--- config.mk ---
export PLATFORM = asap7
export DESIGN_NAME = mem_arbiter
export DESIGN_NICKNAME = d
export VERILOG_FILES = /design/src/rtl/mem_arb_pkg.sv /design/src/rtl/mem_arb_rr.sv /design/src/rtl/mem_arbiter.sv
export SDC_FILE = /design/constraint.sdc
export NUM_CORES = 1
export LEC_CHECK = 0
export BUFFER_PORTS_ARGS = -buffer_cell BUFx2_ASAP7_75t_R
export CORE_UTILIZATION = 30
export CORNER = BC
export DETAILED_ROUTE_END_ITERATION = 6
export SLEW_MARGIN = 20
export SYNTH_ARGS = -nofsm -noshare
export SYNTH_HDL_FRONTEND = slang
export SYNTH_SLANG_ARGS = --single-unit
--- constraint.sdc ---
# times in ps, capacitances in fF
create_clock -name clk -period 470 [get_ports clk]
set_input_delay 0 -clock clk [delete_from_list [all_inputs] [get_ports clk]]
set_output_delay 0 -clock clk [all_outputs]
set_load 0.5 [all_outputs]
--- src/rtl/mem_arb_pkg.sv ---
// Shared types for the memory arbiter: controller states, requester port
// identifiers and the wait-state counter width.
package mem_arb_pkg;

  typedef enum logic [1:0] {
    IDLE   = 2'd0,
    ACCESS = 2'd1,
    RESP   = 2'd2
  } state_e;

  typedef enum logic {
    PORT_I = 1'b0,
    PORT_D = 1'b1
  } port_e;

  localparam int unsigned WAIT_CNT_W = 4;
  localparam int unsigned WAIT_MAX   = (1 << WAIT_CNT_W) - 1;

endpackage

--- src/rtl/mem_arb_rr.sv ---
// Two-way round-robin picker (purely combinational).
// Ports:
//   ireq_i       - instruction-fetch request
//   dreq_i       - load/store request
//   last_grant_i - port granted most recently (held by the parent)
//   valid_o      - at least one request present
//   port_o       - winning port
module mem_arb_rr
  import mem_arb_pkg::*;
(
  input  logic  ireq_i,
  input  logic  dreq_i,
  input  port_e last_grant_i,
  output logic  valid_o,
  output port_e port_o
);

  always_comb begin
    valid_o = ireq_i | dreq_i;
    port_o  = PORT_I;
    if (ireq_i && dreq_i) begin
      // On a tie the port that did not win last time goes first.
      port_o = (last_grant_i == PORT_I) ? PORT_D : PORT_I;
    end else if (dreq_i) begin
      port_o = PORT_D;
    end
  end

endmodule

--- src/rtl/mem_arbiter.sv ---
// Shares a single-port memory between instruction fetch (I) and load/store
// (D) with a req/ack handshake per port, round-robin arbitration and a
// programmable number of wait states.
// Ports:
//   clk, rst_n                  - clock, asynchronous active-low reset
//   i_req/i_addr/i_ack/i_rdata  - fetch port (read only)
//   d_req/d_we/d_addr/d_wdata   - load/store request
//   d_ack/d_rdata               - load/store completion and read word
//   mem_addr/mem_data           - registered address / write data to memory
//   mem_rd/mem_wr/mem_en        - memory strobes
//   mem_out                     - memory read bus (high-Z unless read-enabled)
module mem_arbiter
  import mem_arb_pkg::*;
#(
  parameter int unsigned WORD_SIZE   = 32,
  parameter int unsigned ADDR_WIDTH  = 16,
  parameter int unsigned WAIT_CYCLES = 0
) (
  input  logic                  clk,
  input  logic                  rst_n,
  input  logic                  i_req,
  input  logic [ADDR_WIDTH-1:0] i_addr,
  output logic                  i_ack,
  output logic [WORD_SIZE-1:0]  i_rdata,
  input  logic                  d_req,
  input  logic                  d_we,
  input  logic [ADDR_WIDTH-1:0] d_addr,
  input  logic [WORD_SIZE-1:0]  d_wdata,
  output logic                  d_ack,
  output logic [WORD_SIZE-1:0]  d_rdata,
  output logic [ADDR_WIDTH-1:0] mem_addr,
  output logic [WORD_SIZE-1:0]  mem_data,
  output logic                  mem_rd,
  output logic                  mem_wr,
  output logic                  mem_en,
  input  logic [WORD_SIZE-1:0]  mem_out
);

  if (WAIT_CYCLES > WAIT_MAX) begin : g_bad_wait
    $error("mem_arbiter: WAIT_CYCLES must be in 0..15");
  end

  state_e                  state_q, state_d;
  logic [WAIT_CNT_W-1:0]   cnt_q, cnt_d;
  port_e                   last_q, last_d;
  port_e                   gnt_q, gnt_d;
  logic                    we_q, we_d;
  logic [ADDR_WIDTH-1:0]   addr_q, addr_d;
  logic [WORD_SIZE-1:0]    wdata_q, wdata_d;
  logic [WORD_SIZE-1:0]    irdata_q, irdata_d;
  logic [WORD_SIZE-1:0]    drdata_q, drdata_d;

  logic  rr_valid;
  port_e rr_port;

  mem_arb_rr u_rr (
    .ireq_i       (i_req),
    .dreq_i       (d_req),
    .last_grant_i (last_q),
    .valid_o      (rr_valid),
    .port_o       (rr_port)
  );

  always_ff @(posedge clk or negedge rst_n) begin
    if (!rst_n) begin
      state_q  <= IDLE;
      cnt_q    <= '0;
      last_q   <= PORT_I;
      gnt_q    <= PORT_I;
      we_q     <= 1'b0;
      addr_q   <= '0;
      wdata_q  <= '0;
      irdata_q <= '0;
      drdata_q <= '0;
    end else begin
      state_q  <= state_d;
      cnt_q    <= cnt_d;
      last_q   <= last_d;
      gnt_q    <= gnt_d;
      we_q     <= we_d;
      addr_q   <= addr_d;
      wdata_q  <= wdata_d;
      irdata_q <= irdata_d;
      drdata_q <= drdata_d;
    end
  end

  always_comb begin
    state_d  = state_q;
    cnt_d    = cnt_q;
    last_d   = last_q;
    gnt_d    = gnt_q;
    we_d     = we_q;
    addr_d   = addr_q;
    wdata_d  = wdata_q;
    irdata_d = irdata_q;
    drdata_d = drdata_q;

    // Strobes decode straight from the state register, so an asynchronous
    // reset drops them at once and mem_wr can only be high in the final
    // ACCESS cycle.
    mem_en = (state_q == ACCESS);
    mem_rd = (state_q == ACCESS) && !we_q;
    mem_wr = (state_q == ACCESS) && we_q && (cnt_q == '0);
    i_ack  = (state_q == RESP) && (gnt_q == PORT_I);
    d_ack  = (state_q == RESP) && (gnt_q == PORT_D);

    unique case (state_q)
      IDLE: begin
        if (rr_valid) begin
          gnt_d   = rr_port;
          last_d  = rr_port;
          cnt_d   = WAIT_CNT_W'(WAIT_CYCLES);
          state_d = ACCESS;
          if (rr_port == PORT_D) begin
            addr_d  = d_addr;
            wdata_d = d_wdata;
            we_d    = d_we;
          end else begin
            addr_d  = i_addr;
            we_d    = 1'b0;
          end
        end
      end
      ACCESS: begin
        if (cnt_q != '0) begin
          cnt_d = cnt_q - 1'b1;
        end else begin
          // mem_out is only driven while rd and en are both high, which is
          // exactly this read cycle.
          if (!we_q) begin
            if (gnt_q == PORT_I) irdata_d = mem_out;
            else                 drdata_d = mem_out;
          end
          state_d = RESP;
        end
      end
      RESP: begin
        // Requests are ignored here so a req that is still high is only
        // re-arbitrated from IDLE.
        state_d = IDLE;
      end
      default: state_d = IDLE;
    endcase
  end

  assign mem_addr = addr_q;
  assign mem_data = wdata_q;
  assign i_rdata  = irdata_q;
  assign d_rdata  = drdata_q;

endmodule

==> metrics.md, run 1 <==
| Metric | Value |
|---|---|
| Status | completed |
| Crit share post-route | 0.620 |
| M2 WL | 841 um |
| Routed len/inst | 1.65 um |
| PwrDens | 16800 nW/um2 |
| RSZ-0062 raised after global routing | false |
| Layout cell share with drive strength beyond 1 | 0.586 |
| Inserted Clock Buffers | 17 |
| Routed Antenna Nets | 0 |
| Slew Limit Fails | 0 |
| Final TNS setup | 0 ps |
| DRT Pass-1 Iters | 4 |
| Worst Tran Pin Value | 188 ps |
| Warnings, synthesis | 1 |
| Largest net degree at the start of global routing | 90 |
| Most instantiated library cell after synthesis | INVx1 |
| GR Util All Layers | 0.0749 |
| Final instance area | 138 um2 |
| Synth async-reset ratio | 1.00 |
| Crit-path slowest cell | NAND2x1 |
| Die Width | 18.4 um |
| Utilization of the core after routing | 0.521 |
| Io pins | 218 |
| Critical Path Start | state_q[1]$_DFFE_PN0P_ |
| Via Count | 7879 |
| Max Cap Violations | 0 |
| M4 Routed Length | 293 um |
| Row Count | 60 |
| Final Hold Vio Count | 0 |
| DIE HEIGHT | 18.4 um |
| Nets@finish | 1384 |
| Vias in the first global route | 6770 |
| Final Critical Period | 292 ps |
| CTS root buf | BUFx4 |
| Port Buffer Count | 217 |
| Final Wtd Congestion | 0.540 |
| WP data arrival | 338 ps |
| Die area | 339 um2 |
| Startpoint types | flip-flop |
| RR Startpoint | state_q[1]$_DFFE_PN0P_ |
| Grt ovf | 0 |
| Peak VDD IR | 7.04 mV |
| Hold Path Class | in2reg |
| Post-CTS setup buffers | 0 |
| Placed Instance Area | 102 um2 |
| Yosys top cell area share | 0.563 |
| Syn_area_per_cell | 0.147 um2 |
| Drt via density | 5.56 |
| Required @ worst endpoint | 517 ps |
| Min-delay src | mem_out[15] |
| FILL cells | 1293 |
| Clock Skews | 3.77 ps |
| Tot Pwr | 2.32 mW |
| DRC viols | 0 |
| Core ar. | 265 um2 |
| Yosys reg bits | 120 |
| LEAKAGE | 66.7 nW |
| Worst-skew pair later-pin latency | 62 ps |
| Post-DP HPWL | 1330 um |
| Post-synth top cells | 121 x INVx1, 120 x DFFASRHQNx1, 67 x NOR2x1 |
| Synth Flop Type | DFFASRHQNx1 |
| CP Max Fanout | 35 |
| Post-synthesis sequential area ratio | 0.563 |
| Routed wire length | 2340 um |
| Starting DRT DRC Count | 195 |
| Distinct cells, synth | 23 |
| CTS tree | built |
| M3 Wirelength | 1120 um |
| Crit Path Class | reg2reg |
| Largest cells by area after synthesis | DFFASRHQNx1 56%, NOR2x1 7.3%, AO21x2 7.1% |
| Starting density of the core | 0.305 |
| Final Setup Violations | 0 |
| CP delay by family, top | simple AND/OR/NAND/NOR gates |
| First-pass GRT wire length | 3360 um |
| Clock Tree Buf Depth | 2 |
| Crit path cell chain | AND2x2 -> NAND2x1 -> AO21x1 -> BUFx2 |
| Buf/Inv on CP | 1 |
| Crit end category | flip-flop |
| Clk slew on worst S/H paths | 12 ps |
| Max Freq | 3430 MHz |
| Synthesized area | 80.8 um2 |
| Cell count after synthesis | 548 |
| Worst rel slew slack | 0.412 |
| CTS sink cnt | 120 |
| R2r setup slk | 178 ps |
| Biggest area consumer among synthesized cells | DFFASRHQNx1 |
| Synth-to-Final Area Change | 71.0% |
| Max incr delay on CP | 97 ps |
| H-tree depth | 4 |
| Ant. Diodes | 0 |
cell families (layout without fill, tap and decap cells):
| logic type | after synthesis | count (layout) | synth area share |
|---|---|---|---|
| buffers and inverters | 152 | 781 | 0.111 |
| AOI/OAI and AO/OA | 144 | 144 | 0.182 |
| and+or+nand+nor | 131 | 131 | 0.143 |
| DFF | 120 | 120 | 0.563 |
| other | 1 | 120 | 0.000541 |
cells in the final DEF, fill, tap and decap left out:
cell         count
INVx1          121
AO32x1           2
AOI211x1         1
INVx3            5
OAI22x1          1
BUFx12           2
AND2x2          20
NAND2x1          3
BUFx2          621
AO21x2          56
DFFASRHQNx1    120
OAI21x1          1
AND5x2           2
BUFx4            1
INVx4            2
AOI21x1          1
NOR2x1          67
INVx5            2
AND4x1           1
AO21x1          61
BUFx10          16
OA22x2          16
OA21x2           2
BUFx16f          4
TIEHIx1        120
AND3x1          38
BUFx3            4
OA211x2          3
BUFx8            3
state kept, by name (all words and copies together), names as in the netlist:
signal,cells
gnt_q,1
mem_data,32
d_rdata,32
cnt_q,4
mem_addr,16
i_rdata,32
state_q,2
we_q,1
worst paths after layout:
path	endpoint	depth (start not counted)
min in group asynchronous	d_rdata[26]$_DFFE_PN0P_	7
setup / recovery	mem_data[25]$_DFFE_PN0P_	4
hold / removal	d_rdata[15]$_DFFE_PN0P_	6
max in group asynchronous	d_rdata[8]$_DFFE_PN0P_	8
setup reg to reg	mem_data[25]$_DFFE_PN0P_	4
hold reg to reg	cnt_q[3]$_DFFE_PN0P_	1
where the power goes:
group | internal [mW] | total, mW | leakage [nW] | switching, mW
sequential | 0.630 | 0.739 | 13.6 | 0.109
combinational | 0.678 | 1.14 | 48.3 | 0.462
clock | 0.271 | 0.444 | 4.70 | 0.173
total | 1.58 | 2.32 | 66.7 | 0.744
stage by stage:
stage	hold slack, ps	std cells	worst slack (ps)
after floorplan	-16.9	667	283
final	1.36	1416	178
after global routing	-0.202	1416	161
after CTS	-42.8	1213	181
after global placement	16.3	976	193
after detailed placement	16.5	976	194
final cells by class:
type / instances / area (um2) / area share
clock buffer: 23 / 4.43 / 0.0321
tie: 120 / 5.25 / 0.0380
multi-input combinational: 275 / 26.6 / 0.193
timing repair buffer: 628 / 46.8 / 0.339
clock inverter: 9 / 0.744 / 0.00538
sequential: 120 / 45.5 / 0.329
tap: 120 / 3.50 / 0.0253
inverter: 121 / 5.29 / 0.0383
routing by layer:
layer  up-vias  share of wire  global-route usage
M2        4169           0.36               0.168
M4         104           0.13              0.0431
M7           -              0                   0
M1        3067              -                   -
M6           0              0                   0
M5           0          0.038              0.0272
M3         539           0.48               0.134
timing repair:
action                     CTS  global route
setup endpoints to repair    0             0
gates resized for setup      0             0
hold buffers               205           199
hold endpoints to repair   204           132
worst reg2reg max path: cells and delay by family, from the launching register on:
kind	cells	stage delay [ps]
simple gates	2	157
flops	1	65
compound gates	1	41
buf+inv	1	14
(Power assumes the default switching activity.)
==> run 2: changes to the inputs <==
==> constraint.sdc (replaced) <==
# times in ps, capacitances in fF
create_clock -name clk -period 250 [get_ports clk]
set_input_delay 0 -clock clk [delete_from_list [all_inputs] [get_ports clk]]
set_output_delay 0 -clock clk [all_outputs]
set_load 0.5 [all_outputs]
==> run 2 against run 1 <==
Against the previous run:
- worst hold slack better by 0.53 ps
- combinational power grew 89%
- sequential cell count is the same
- register-to-register slack worse by 150 ps
- critical path type unchanged
- critical endpoint is now i_rdata[10]$_DFFE_PN0P_
- highest routed layer unchanged
==> metrics.md, run 2 (synthesis results as in run 1) <==
| Metric | Value |
|---|---|
| Startpoint types | flip-flop |
| Routed len/inst | 1.64 um (-0.59%) |
| Starting DRT DRC Count | 140 (-28%) |
| Final Setup Violations | 0 (unchanged) |
| Layout cell share with drive strength beyond 1 | 0.593 (+0.00723) |
| Clk slew on worst S/H paths | 13 ps (about the same) |
| Gate power share | 0.496 (+0.005) |
| Post-DP HPWL | 1440 um (+8.7%) |
| Crit share post-route | 0.888 (+0.268) |
| Inserted Clock Buffers | 17 (unchanged) |
| Required @ worst endpoint | 296 ps (-221 ps) |
| Placed Instance Area | 104 um2 (+1.3%) |
| Largest net degree at the start of global routing | 76 (-16%) |
| Max Cap Violations | 0 (unchanged) |
| Final TNS setup | 0 ps (unchanged) |
| Routed wire length | 2370 um (+1.0%) |
| Final Hold Vio Count | 0 (unchanged) |
| Starting density of the core | 0.305 (unchanged) |
| Crit end category | flip-flop |
| Io pins | 218 (unchanged) |
| Commonest non-fill, non-tap cell in the layout | BUFx2 |
| Nets@finish | 1407 (+1.7%) |
| FILL cells | 1256 (-2.9%) |
| Final Wtd Congestion | 0.535 (-0.93%) |
| Drt via density | 5.53 (-0.56%) |
| GR Util All Layers | 0.0767 (+0.00182) |
| Worst Tran Pin Value | 170 ps (-18.1 ps) |
| Crit Path Class | reg2reg |
| CP Max Fanout | 16 (-54%) |
| Routed Antenna Nets | 0 (unchanged) |
| CTS tree | built |
| Core ar. | 265 um2 (unchanged) |
| Row Count | 60 (unchanged) |
| First-pass GRT wire length | 3380 um (+0.74%) |
| Hold slack final | 1.89 ps (+0.526 ps) |
| CTS resizes | 0 (unchanged) |
| Worst rel slew slack | 0.468 (+0.0566) |
| DRC viols | 0 (unchanged) |
| Post-route insts no fill | 1439 (+1.6%) |
| Most frequent cells in the layout | 635 x BUFx2, 121 x INVx1, 120 x DFFASRHQNx1, 120 x TIEHIx1, 67 x NOR2x1 |
| Pint | 2.92 mW (+85%) |
| Final Critical Period | 222 ps (-69.6 ps) |
| Setup ws final | 28.0 ps (-150 ps) |
| Clock share of power | 0.186 (-0.005) |
| Max Freq | 4500 MHz (+31%) |
| Vias in the first global route | 6804 (+0.50%) |
| Peak VDD IR | 10.1 mV (+44%) |
| H-tree depth | 4 (unchanged) |
| Net Switching | 1.45 mW (+95%) |
| Grt ovf | 0 (unchanged) |
| Synth-to-Final Area Change | 72.7% |
| Slew Limit Fails | 0 (unchanged) |
| PwrDens | 31300 nW/um2 (+86%) |
| Clock Tree Buf Depth | 2 (unchanged) |
| Worst-skew pair later-pin latency | 61 ps (about the same) |
| Clock Skews | 3.14 ps (-0.630 ps) |
| Port Buffer Count | 217 (unchanged) |
| Status | completed |
| CTS sink cnt | 120 (unchanged) |
| Sw Share | 0.332 (+0.0117) |
| Die Width | 18.4 um (unchanged) |
| Hold Path Class | in2reg |
| WP data arrival | 268 ps (-70 ps) |
| Die area | 339 um2 (unchanged) |
| Via Count | 7962 (+1.1%) |
| Seq pwr share | 0.319 (about the same) |
| Placed cell count | 988 (+1.2%) |
| Final instance area | 140 um2 (+1.0%) |
| DIE HEIGHT | 18.4 um (unchanged) |
| DRT Pass-1 Iters | 4 (unchanged) |
| Ant. Diodes | 0 (unchanged) |
| LEAKAGE | 67.3 nW (+0.86%) |
| CTS root buf | BUFx4 |
| RSZ-0062 raised after global routing | false |
| Setup WS pre-CTS | 43.9 ps (-150 ps) |
run 2: worst max-delay path, stage by stage (launching register included):
cell and delay, ps:
DFFASRHQNx1 55, AND4x1 35, AND5x2 46, BUFx3 32, AO21x2 21, BUFx2 13
run 2: layer usage:
layer / vias to the layer above / track usage / wire [um]
M5: 0 / 0.0219 / 76
M1: 3113 / - / -
M6: 0 / 0 / 0
M3: 545 / 0.147 / 1140
M7: - / 0 / 0
M2: 4211 / 0.169 / 861
M4: 93 / 0.0422 / 286
run 2: metrics by stage:
stage | power, mW | utilization
6_report | 4.37 | 0.526
5_1_grt | 4.53 | 0.526
4_1_cts | 4.10 | 0.468
3_5_place_dp | 3.07 | 0.391
3_3_place_gp | 3.07 | 0.391
2_1_floorplan | 2.58 | -
run 2: layout make-up:
class                           instances  area (um2)  area share
Tie cell                              120        5.25      0.0376
Multi-Input combinational cell        275        26.6       0.191
Clock buffer                           18        3.60      0.0258
Sequential cell                       120        45.5       0.326
Tap cell                              120        3.50      0.0251
Timing Repair Buffer                  651        48.0       0.344
Inverter                              121        5.29      0.0379
Clock inverter                         14        1.81      0.0130
run 2: timing repair:
item | CTS | global route
hold buffers | 205 | 214
setup buffers | 0 | 0
endpoints found under the hold margin | 238 | 52
run 2: final timing paths:
kind                                        startpoint                      end  slack, ps  depth (start not counted)
worst max-delay path              cnt_q[0]$_DFFE_PN0P_  i_rdata[10]$_DFFE_PN0P_         28                          5
max in group asynchronous                        rst_n  mem_addr[6]$_DFFE_PN0P_        164                          8
worst min-delay path                       mem_out[22]  d_rdata[22]$_DFFE_PN0P_          2                          6
worst max register to register    cnt_q[0]$_DFFE_PN0P_  i_rdata[10]$_DFFE_PN0P_         28                          5
worst min register to register  i_rdata[2]$_DFFE_PN0P_   i_rdata[2]$_DFFE_PN0P_         54                          2
min in group asynchronous                        rst_n  d_rdata[29]$_DFFE_PN0P_         14                          8
run 2: power by group through the flow:
stage,clock [mW],sequential (mW),combinational (mW)
6_report,0.811,1.39,2.16
5_1_grt,0.849,1.41,2.27
4_1_cts,0.822,1.39,1.89
3_5_place_dp,0,1.40,1.67
3_3_place_gp,0,1.40,1.66
2_1_floorplan,0,1.37,1.21
==> run 3: changes to the inputs <==
--- a/config.mk
+++ b/config.mk
@@ -6,6 +6,7 @@
 export NUM_CORES = 1
 export LEC_CHECK = 0
 export BUFFER_PORTS_ARGS = -buffer_cell BUFx2_ASAP7_75t_R
+export CORE_ASPECT_RATIO = 0.9
 export CORE_UTILIZATION = 30
 export CORNER = BC
 export DETAILED_ROUTE_END_ITERATION = 6
==> run 3 against run 2 <==
Against the previous run:
- clock power down 2%
- worst hold slack worse by 0.70 ps
- largest power group unchanged
- highest routed layer unchanged
- sequential share of layout area up 0.35 points
- utilization down 0.57 points
- die area about the same
- critical endpoint is now mem_data[22]$_DFFE_PN0P_
- sequential cell count unchanged
- clock-buffer cell count up 1
- largest cell class unchanged
==> metrics.md, run 3 (synthesis results as in run 1) <==
| Metric | Value |
|---|---|
| Status | completed |
| Crit path cell chain | INVx1 -> AOI21x1 -> BUFx6f -> AND3x1 -> BUFx2 -> AO21x1 -> BUFx2 |
| Io pins | 218 (unchanged) |
| Post-route insts no fill | 1419 (-1.4%) |
| Routed len/inst | 1.67 um (+1.6%) |
| Port Buffer Count | 217 (unchanged) |
| Clk slew on worst S/H paths | 12 ps (about the same) |
| Ant. Diodes | 0 (unchanged) |
| Reg-to-reg endpoint | mem_data[22]$_DFFE_PN0P_ |
| Post-CTS setup buffers | 0 (unchanged) |
| Placed cell count | 980 (-0.81%) |
| Peak VDD IR | 6.44 mV (-36%) |
| Critical Path Most Common Cell | BUFx2 |
| DRC viols | 0 (unchanged) |
| Post-DP HPWL | 1420 um (-1.9%) |
| First-pass GRT wire length | 3330 um (-1.5%) |
| Die area | 339 um2 (about the same) |
| Slew Limit Fails | 0 (unchanged) |
| Commonest non-fill, non-tap cell in the layout | BUFx2 |
| Grt ovf | 0 (unchanged) |
| Clock Tree Buf Depth | 2 (unchanged) |
| CTS tree | built |
| DIE HEIGHT | 17.6 um (-4.6%) |
| Max incr delay on CP | 49 ps (-6 ps) |
| Core ar. | 265 um2 (about the same) |
| Vias in the first global route | 6804 (unchanged) |
| Max Cap Violations | 0 (unchanged) |
| Starting DRT DRC Count | 145 (+3.6%) |
| Final Hold Vio Count | 0 (unchanged) |
| CP delay by family, top | buffers and inverters |
| H-tree depth | 4 (unchanged) |
| Layout cell share with drive strength beyond 1 | 0.589 (-0.00437) |
| Die Width | 19.3 um (+4.8%) |
| CTS sink cnt | 120 (unchanged) |
| Buf/Inv on CP | 4 (+2) |
| Worst rel slew slack | 0.550 (+0.0816) |
| Hold slack final | 1.19 ps (-0.700 ps) |
| Crit Path Class | reg2reg |
| Final TNS setup | 0 ps (unchanged) |
| Drt via density | 5.55 (+0.22%) |
| Row Count | 57 (-5.0%) |
| Final Wtd Congestion | 0.545 (+1.9%) |
| Worst Tran Pin Value | 144 ps (-26.1 ps) |
| Inserted Clock Buffers | 17 (unchanged) |
| FILL cells | 1270 (+1.1%) |
| Final Critical Period | 231 ps (+9.27 ps) |
| Required @ worst endpoint | 296 ps (about the same) |
| Startpoint types | flip-flop |
| Via Count | 7869 (-1.2%) |
| Hold Path Class | in2async |
| CP Max Fanout | 39 (+23) |
| Most frequent cells in the layout | 625 x BUFx2, 121 x INVx1, 120 x DFFASRHQNx1, 120 x TIEHIx1, 67 x NOR2x1 |
| Clock Skews | 3.61 ps (+0.473 ps) |
| Routed wire length | 2370 um (+0.17%) |
| PwrDens | 31400 nW/um2 (+0.41%) |
| R2R depth | 7 (+2) |
| Final Setup Violations | 0 (unchanged) |
| CTS root buf | BUFx4 |
| R2r setup slk | 19 ps (-9 ps) |
| Starting density of the core | 0.305 (about the same) |
| Largest net degree at the start of global routing | 65 (-14%) |
| Synth-to-Final Area Change | 70.9% |
| GR Util All Layers | 0.0770 (+0.000267) |
| Crit-path slowest cell | DFFASRHQNx1 |
| WP data arrival | 277 ps (+10 ps) |
| Routed Antenna Nets | 0 (unchanged) |
| Crit share post-route | 0.925 (+0.0371) |
| Nets@finish | 1394 (-0.92%) |
| Crit end category | flip-flop |
| RSZ-0062 raised after global routing | false |
| RR Startpoint | gnt_q$_DFFE_PN0P_ |
| Max Freq | 4320 MHz (-4.0%) |
| DRT Pass-1 Iters | 4 (unchanged) |
| Worst-skew pair later-pin latency | 61 ps (about the same) |
| LEAKAGE | 66.4 nW (-1.3%) |
-- run 3: routing by layer --
layer | vias to the layer above | global-route usage | wire (um)
M1 | 3086 | - | -
M2 | 4116 | 0.170 | 829
M3 | 556 | 0.138 | 1110
M4 | 111 | 0.0517 | 336
M5 | 0 | 0.0226 | 92
M6 | 0 | 0 | 0
M7 | - | 0 | 0
-- run 3: worst min-delay path, delay by kind of cell --
kind / cells / cell delay (ps)
buffers and inverters: 6 / 89
-- run 3: how the worst max path moves through the flow --
stage	from	cells after the start	endpoint	slack, ps
2_1_floorplan	cnt_q[2]$_DFFE_PN0P_	6	d_rdata[11]$_DFFE_PN0P_	63
3_3_place_gp	gnt_q$_DFFE_PN0P_	5	mem_data[25]$_DFFE_PN0P_	48
3_5_place_dp	gnt_q$_DFFE_PN0P_	5	mem_data[29]$_DFFE_PN0P_	46
4_1_cts	gnt_q$_DFFE_PN0P_	7	mem_data[1]$_DFFE_PN0P_	30
5_1_grt	gnt_q$_DFFE_PN0P_	7	mem_data[22]$_DFFE_PN0P_	15
6_report	gnt_q$_DFFE_PN0P_	7	mem_data[22]$_DFFE_PN0P_	19
-- run 3: stage by stage --
stage	area, um2	power (mW)	utilization	setup slack, ps
final	138	4.34	0.521	18.7
after global routing	138	4.50	0.521	15.1
after CTS	123	4.09	0.465	30.0
after detailed placement	103	3.07	0.389	46.5
after global placement	103	3.06	0.389	48.4
after floorplan	86.0	2.58	-	62.6
-- run 3: what timing repair did --
action / 4_1_cts / 5_1_grt
hold endpoints to repair: 238 / 49
resized for setup: 0 / 0
hold buffers: 205 / 203
-- run 3: power by group --
part	total (mW)	switching (mW)	internal [mW]
clock	0.798	0.345	0.453
combinational	2.15	0.875	1.27
sequential	1.39	0.208	1.18
-- run 3: layout make-up --
cell class	instances	area, um2	share of cell area
inverters	121	5.29	0.0383
clock inverters	12	1.31	0.00951
flip-flops and latches	120	45.5	0.330
multi-input cells	275	26.6	0.193
clock buffers	19	3.78	0.0274
well taps	114	3.32	0.0241
repair buffers	638	47.0	0.340
tie cells	120	5.25	0.0380
